==> config.mk <==
export PLATFORM = ihp-sg13g2
export DESIGN_NAME = vga_pixel_fetch
export DESIGN_NICKNAME = d
export VERILOG_FILES = /design/src/rtl/vga_pixel_fetch_pkg.sv /design/src/rtl/delay_en.sv /design/src/rtl/vga_pixel_fetch.sv
export SDC_FILE = /design/constraint.sdc
export NUM_CORES = 1
export LEC_CHECK = 0
export BUFFER_PORTS_ARGS = -buffer_cell sg13g2_buf_2
export CAP_MARGIN = 20
export CORE_UTILIZATION = 55
export CTS_BUF_LIST = sg13g2_buf_8
export DETAILED_ROUTE_END_ITERATION = 8
export GPL_TIMING_DRIVEN = 0
export MAX_ROUTING_LAYER = Metal4
export PLACE_DENSITY = 0.82
export SYNTH_ARGS = -nofsm -noshare
export SYNTH_HDL_FRONTEND = slang
export SYNTH_SLANG_ARGS = --single-unit
==> constraint.sdc <==
create_clock -name clk -period 1.25 [get_ports clk]
set_clock_uncertainty 0.05 [all_clocks]
set_input_delay 0.125 -clock clk [delete_from_list [all_inputs] [get_ports clk]]
set_output_delay 0.125 -clock clk [all_outputs]
set_load 0.005 [all_outputs]
==> src/rtl/vga_pixel_fetch_pkg.sv <==
// Shared VGA 640x480@60 timing constants, RGB332 field positions and the sync/visibility delay word.
// Pure declarations: no latency, no flow control.
package vga_pixel_fetch_pkg;

  localparam int H_VISIBLE = 640;
  localparam int V_VISIBLE = 480;
  localparam int H_TOTAL   = 800;
  localparam int V_TOTAL   = 525;

  localparam int R_LSB = 5;
  localparam int G_LSB = 2;
  localparam int B_LSB = 0;

  typedef struct packed {
    logic hsync;
    logic vsync;
    logic vis;
    logic first;
  } dly_t;

endpackage

==> src/rtl/delay_en.sv <==
// Enable-gated shift register with async active-low clear; DEPTH enabled clocks of latency.
// Holds every stage while en is low.
module delay_en #(
  parameter int WIDTH = 1,
  parameter int DEPTH = 2
) (
  input  logic             clk,
  input  logic             rst_n,
  input  logic             en,
  input  logic [WIDTH-1:0] d,
  output logic [WIDTH-1:0] q
);

  logic [WIDTH-1:0] sr [DEPTH];

  always_ff @(posedge clk or negedge rst_n) begin
    if (!rst_n) begin
      for (int i = 0; i < DEPTH; i++) sr[i] <= '0;
    end else if (en) begin
      sr[0] <= d;
      for (int i = 1; i < DEPTH; i++) sr[i] <= sr[i-1];
    end
  end

  assign q = sr[DEPTH-1];

endmodule

==> src/rtl/vga_pixel_fetch.sv <==
// Maps visible (hidx, vidx) to upscaled frame-buffer reads and drives RGB332/sync pins 2 pixel ticks later.
// Advances only on i_px_clk; with the tick held low, addresses, pins and syncs hold.
module vga_pixel_fetch
  import vga_pixel_fetch_pkg::*;
#(
  parameter int SCALE_SHIFT = 2,
  parameter int FB_W        = 160,
  parameter int FB_H        = 120,
  parameter int ADDR_BITS   = 15,
  parameter int PX_BITS     = 8
) (
  input  logic                 clk,
  input  logic                 i_rst_n,
  input  logic                 i_px_clk,
  input  logic                 i_hsync_en,
  input  logic                 i_vsync_en,
  input  logic                 i_haddr_en,
  input  logic                 i_vaddr_en,
  input  logic [9:0]           i_hidx,
  input  logic [9:0]           i_vidx,
  output logic                 o_rd_en,
  output logic [ADDR_BITS-1:0] o_rd_addr,
  input  logic [PX_BITS-1:0]   i_rd_data,
  output logic [2:0]           o_red,
  output logic [2:0]           o_green,
  output logic [1:0]           o_blue,
  output logic                 o_hsync_n,
  output logic                 o_vsync_n,
  output logic                 o_frame_start
);

  localparam logic [ADDR_BITS-1:0] LAST_ROW_BASE = ADDR_BITS'(FB_W * (FB_H - 1));

  logic                 vis;
  logic                 row_step;
  logic [ADDR_BITS-1:0] row_base;
  logic                 rd_pend;
  logic [PX_BITS-1:0]   pix_q;
  logic [PX_BITS-1:0]   pix_a;
  dly_t                 dly_d;
  dly_t                 dly_q;

  assign vis = i_haddr_en & i_vaddr_en;

  // Last pixel of the last replicated line of a source row, except the final visible line.
  assign row_step = i_haddr_en && (i_hidx == 10'(H_VISIBLE - 1)) &&
                    (&i_vidx[SCALE_SHIFT-1:0]) && (i_vidx != 10'(V_VISIBLE - 1)) &&
                    (row_base != LAST_ROW_BASE);

  assign dly_d = '{hsync: i_hsync_en,
                   vsync: i_vsync_en,
                   vis:   vis,
                   first: vis && (i_hidx == '0) && (i_vidx == '0)};

  delay_en #(.WIDTH($bits(dly_t)), .DEPTH(2)) u_dly (
    .clk   (clk),
    .rst_n (i_rst_n),
    .en    (i_px_clk),
    .d     (dly_d),
    .q     (dly_q)
  );

  always_ff @(posedge clk or negedge i_rst_n) begin
    if (!i_rst_n) begin
      o_rd_en       <= 1'b0;
      o_rd_addr     <= '0;
      row_base      <= '0;
      rd_pend       <= 1'b0;
      pix_q         <= '0;
      pix_a         <= '0;
      o_red         <= '0;
      o_green       <= '0;
      o_blue        <= '0;
      o_hsync_n     <= 1'b1;
      o_vsync_n     <= 1'b1;
      o_frame_start <= 1'b0;
    end else begin
      rd_pend       <= o_rd_en;
      o_rd_en       <= 1'b0;
      o_frame_start <= 1'b0;
      if (rd_pend) pix_q <= i_rd_data;
      if (i_px_clk) begin
        o_rd_en <= vis;
        if (vis) o_rd_addr <= row_base + ADDR_BITS'(i_hidx >> SCALE_SHIFT);
        if (!i_vaddr_en)   row_base <= '0;
        else if (row_step) row_base <= row_base + ADDR_BITS'(FB_W);
        // Data of the previous tick's read: live if it lands on this edge, else already
        // parked in pix_q because the tick stream stalled after the read.
        pix_a         <= rd_pend ? i_rd_data : pix_q;
        o_red         <= dly_q.vis ? pix_a[R_LSB +: 3] : 3'd0;
        o_green       <= dly_q.vis ? pix_a[G_LSB +: 3] : 3'd0;
        o_blue        <= dly_q.vis ? pix_a[B_LSB +: 2] : 2'd0;
        o_hsync_n     <= ~dly_q.hsync;
        o_vsync_n     <= ~dly_q.vsync;
        o_frame_start <= dly_q.vis & dly_q.first;
      end
    end
  end

endmodule

==> summary.txt <==
Status
  – Outcome: finished with violations
  – Failing checks: max-fanout violations

Place
  – Place WS: -0.0872 ns
  – GP Congestion: 0.731
  – Dpl hpwl: 7340 um
  – IO Port Bufs: 60

GRT
  – Metal3 usage: 12.4%
  – Gr ovfl total: 0
  – Initial antenna violation count: 0
  – Metal4 usage: 0%
  – Gr usage total: 11.1%
  – Global-route wire length before repair: 15200 um
  – Largest net degree at the start of global routing: 17
  – GR peak layer: Metal2
  – Number of global-route vias before repair: 2336
  – Metal2 Usage GRT: 20.6%

Floorplanning
  – # Taps: 0
  – Rows: 25
  – Total die area: 17200 um^2
  – Die W: 131 um
  – Die H: 131 um
  – I/O pin cnt: 62
  – Initial Util: 56.2%
  – Core Box Area: 9070 um^2

Clock tree
  – CTS tree: done
  – TritonCTS Buffers: 17
  – Worst skew pair latency: 0.22 ns
  – CTS Buffer Depth: 2
  – Clock tree sinks: 62
  – Post-CTS Hold Buffers: 0
  – CTS Root Cell: buf_8
  – Clock-pin slew on the worst setup and hold paths: 0.03 ns
  – CTS H-Tree Depth: 4

Logic synthesis
  – Main combinational cell family by area after synthesis: simple AND/OR/NAND/NOR gates
  – Complex-gate fraction of the synthesized area: 7.61%
  – Synth warn: 1
  – Cell count after synthesis: 254
  – Syn_nets: 289
  – Mux cell area share after synthesis: 10.3%
  – XOR/XNOR Fraction of Synth Area: 3.42%
  – #FFs+latches synth: 62
  – Synth Cell Area: 5100 um^2
  – Syn_area_per_cell: 20.1 um^2
  – Synth cell types: 27
  – Sequential fraction of the synthesis area: 59.6%
  – Simple-Gate Fraction of Synth Area: 15.1%

STA
  – Max-slew headroom: 86.5%
  – Hold Slack: 0.0449 ns
  – Max-slew violations: 0
  – Final period utilization: 99.0%
  – RSZ-0062 raised after global routing: true
  – Post-route minimum period: 1.24 ns
  – Max-fanout violation count: 1
  – Final setup violation count: 0
  – Setup ws final: 0.0121 ns
  – Final hold vios: 0
  – Slew @ Worst Pin: 0.338 ns
  – F_max: 808 MHz

Drt
  – Metal3 WL post-DR: 4380 um
  – Routed WL: 9810 um
  – DRC: 0
  – Routed Antenna Nets: 0
  – 1st-iter DRT viols: 141
  – Iteration count of the initial detailed-routing pass: 4
  – Detail Route Metal4 WL: 204 um
  – Vias: 2210
  – DR WL/cell: 27.6 um
  – Metal2 WL: 5230 um
  – Vias per inst: 6.21

Cells and area
  – Antenna diodes: 0
  – # nets final: 391
  – Share of cells above drive strength 1: 24.7%
  – Synth-to-layout area growth: 22.7%
  – Util after Layout: 69.0%
  – Most frequent cells in the layout: buf_2, dfrbpq_1, buf_1, o21ai_1, mux2_1

Power
  – Pleak: 222 nW
  – VDD IR max: 0.00399 V
  – Pwr dens: 781 nW/um^2
  – Final Power: 4.89 mW

Flow run
  – Max_cap viols: 0

Worst setup path
  – Data required, critical path: 1.29 ns
  – Max Fanout on Critical Path: 7
  – CP arrival: 1.28 ns
  – Crit path kind: reg2reg
  – Crit start category: register
  – Worst Setup End Kind: register

Hold path
  – HP Class: in2reg
==> through the flow <==
step	setup TNS (ns)	instances	area, um^2
finish	0	356	6260
global route	-0.0286	356	6260
CTS	-0.0255	356	6240
detailed placement	-1.12	333	5780
global placement	0	314	5640
floorplan	0	254	5100
==> Yosys cell counts (all sizes together) <==
cell	count	area, um^2
a21oi	7	63.5
o21ai	30	272
a21o	1	12.7
nor2b	5	45.4
and2	3	27.2
xnor2	9	131
and4	2	29.0
nand4	6	65.3
and3	6	76.2
nand2b	1	9.07
nand3b	2	25.4
nand3	18	163
mux2	29	526
nand2	22	160
a22oi	1	10.8
a221oi	2	29.0
nor4	6	65.3
buf	12	112
nor2	6	43.5
or3	2	25.4
inv	17	92.5
nor3	2	32.7
dfrbpq	62	3040
xor2	3	43.5
==> layer usage <==
metal | vias up | share of wire [%]
Metal3 | 46 | 45
Metal5 | - | 0
Metal1 | 1145 | -
Metal2 | 1019 | 53
Metal4 | 0 | 2.1
==> sequential cells by signal (all words and copies together), names as in the netlist <==
signal / flops
pix_q: 8
o_rd_addr: 15
o_vsync_n: 1
o_green: 3
o_hsync_n: 1
o_blue: 2
u_dly.q: 4
row_base: 10
o_frame_start: 1
o_rd_en: 1
pix_a: 8
rd_pend: 1
o_red: 3
u_dly.sr: 4
==> cell type report <==
class                      instances  area (um^2)
buffer                            11         88.9
clock buffer                      17          401
clock inverter                     2         10.9
fill                             404         2820
inverter                          17         92.5
multi-input combinational        163         1870
sequential                        62         3040
timing repair buffer              84          758
==> kinds of logic (layout without fill, tap and decap cells) <==
family | Yosys count | after routing
compound gates | 41 | 41
xor+xnor | 12 | 12
buf+inv | 29 | 131
flops | 62 | 62
mux | 29 | 29
simple gates | 81 | 81
==> report_power, final <==
group	switching, mW	total, mW	internal [mW]
Clock	0.542	1.53	0.990
Combinational	0.166	0.350	0.184
Sequential	0.0595	3.00	2.95
==> worst max-delay path: stages (launching register included) <==
cell      delay (ns)
dfrbpq_2        0.20
buf_8           0.08
nand3_1         0.10
a221oi_1        0.19
buf_2           0.16
nand3_1         0.11
xnor2_1         0.13
o21ai_1         0.09
==> worst paths after layout <==
kind,slack [ns],from,endpoint,cells after the start
setup reg to reg,0.01,row_base[5],o_rd_addr[14],7
min in group asynchronous,0.17,i_rst_n,row_base[9],2
hold reg to reg,0.16,o_rd_en,rd_pend,0
hold / removal,0.04,i_vaddr_en,row_base[14],3
setup / recovery,0.01,row_base[5],o_rd_addr[14],7
max in group asynchronous,0.42,i_rst_n,o_vsync_n,4
==> what timing repair did <==
action | 4_1_cts | 5_1_grt
setup buffers | 4 | 1
setup endpoints to repair | 10 | 9
endpoints found under the hold margin | 0 | 0
gates resized for setup | 2 | 5
gates cloned | 0 | 0
pin swaps | 3 | 2
Note: power is estimated with default switching activity, not from simulation.
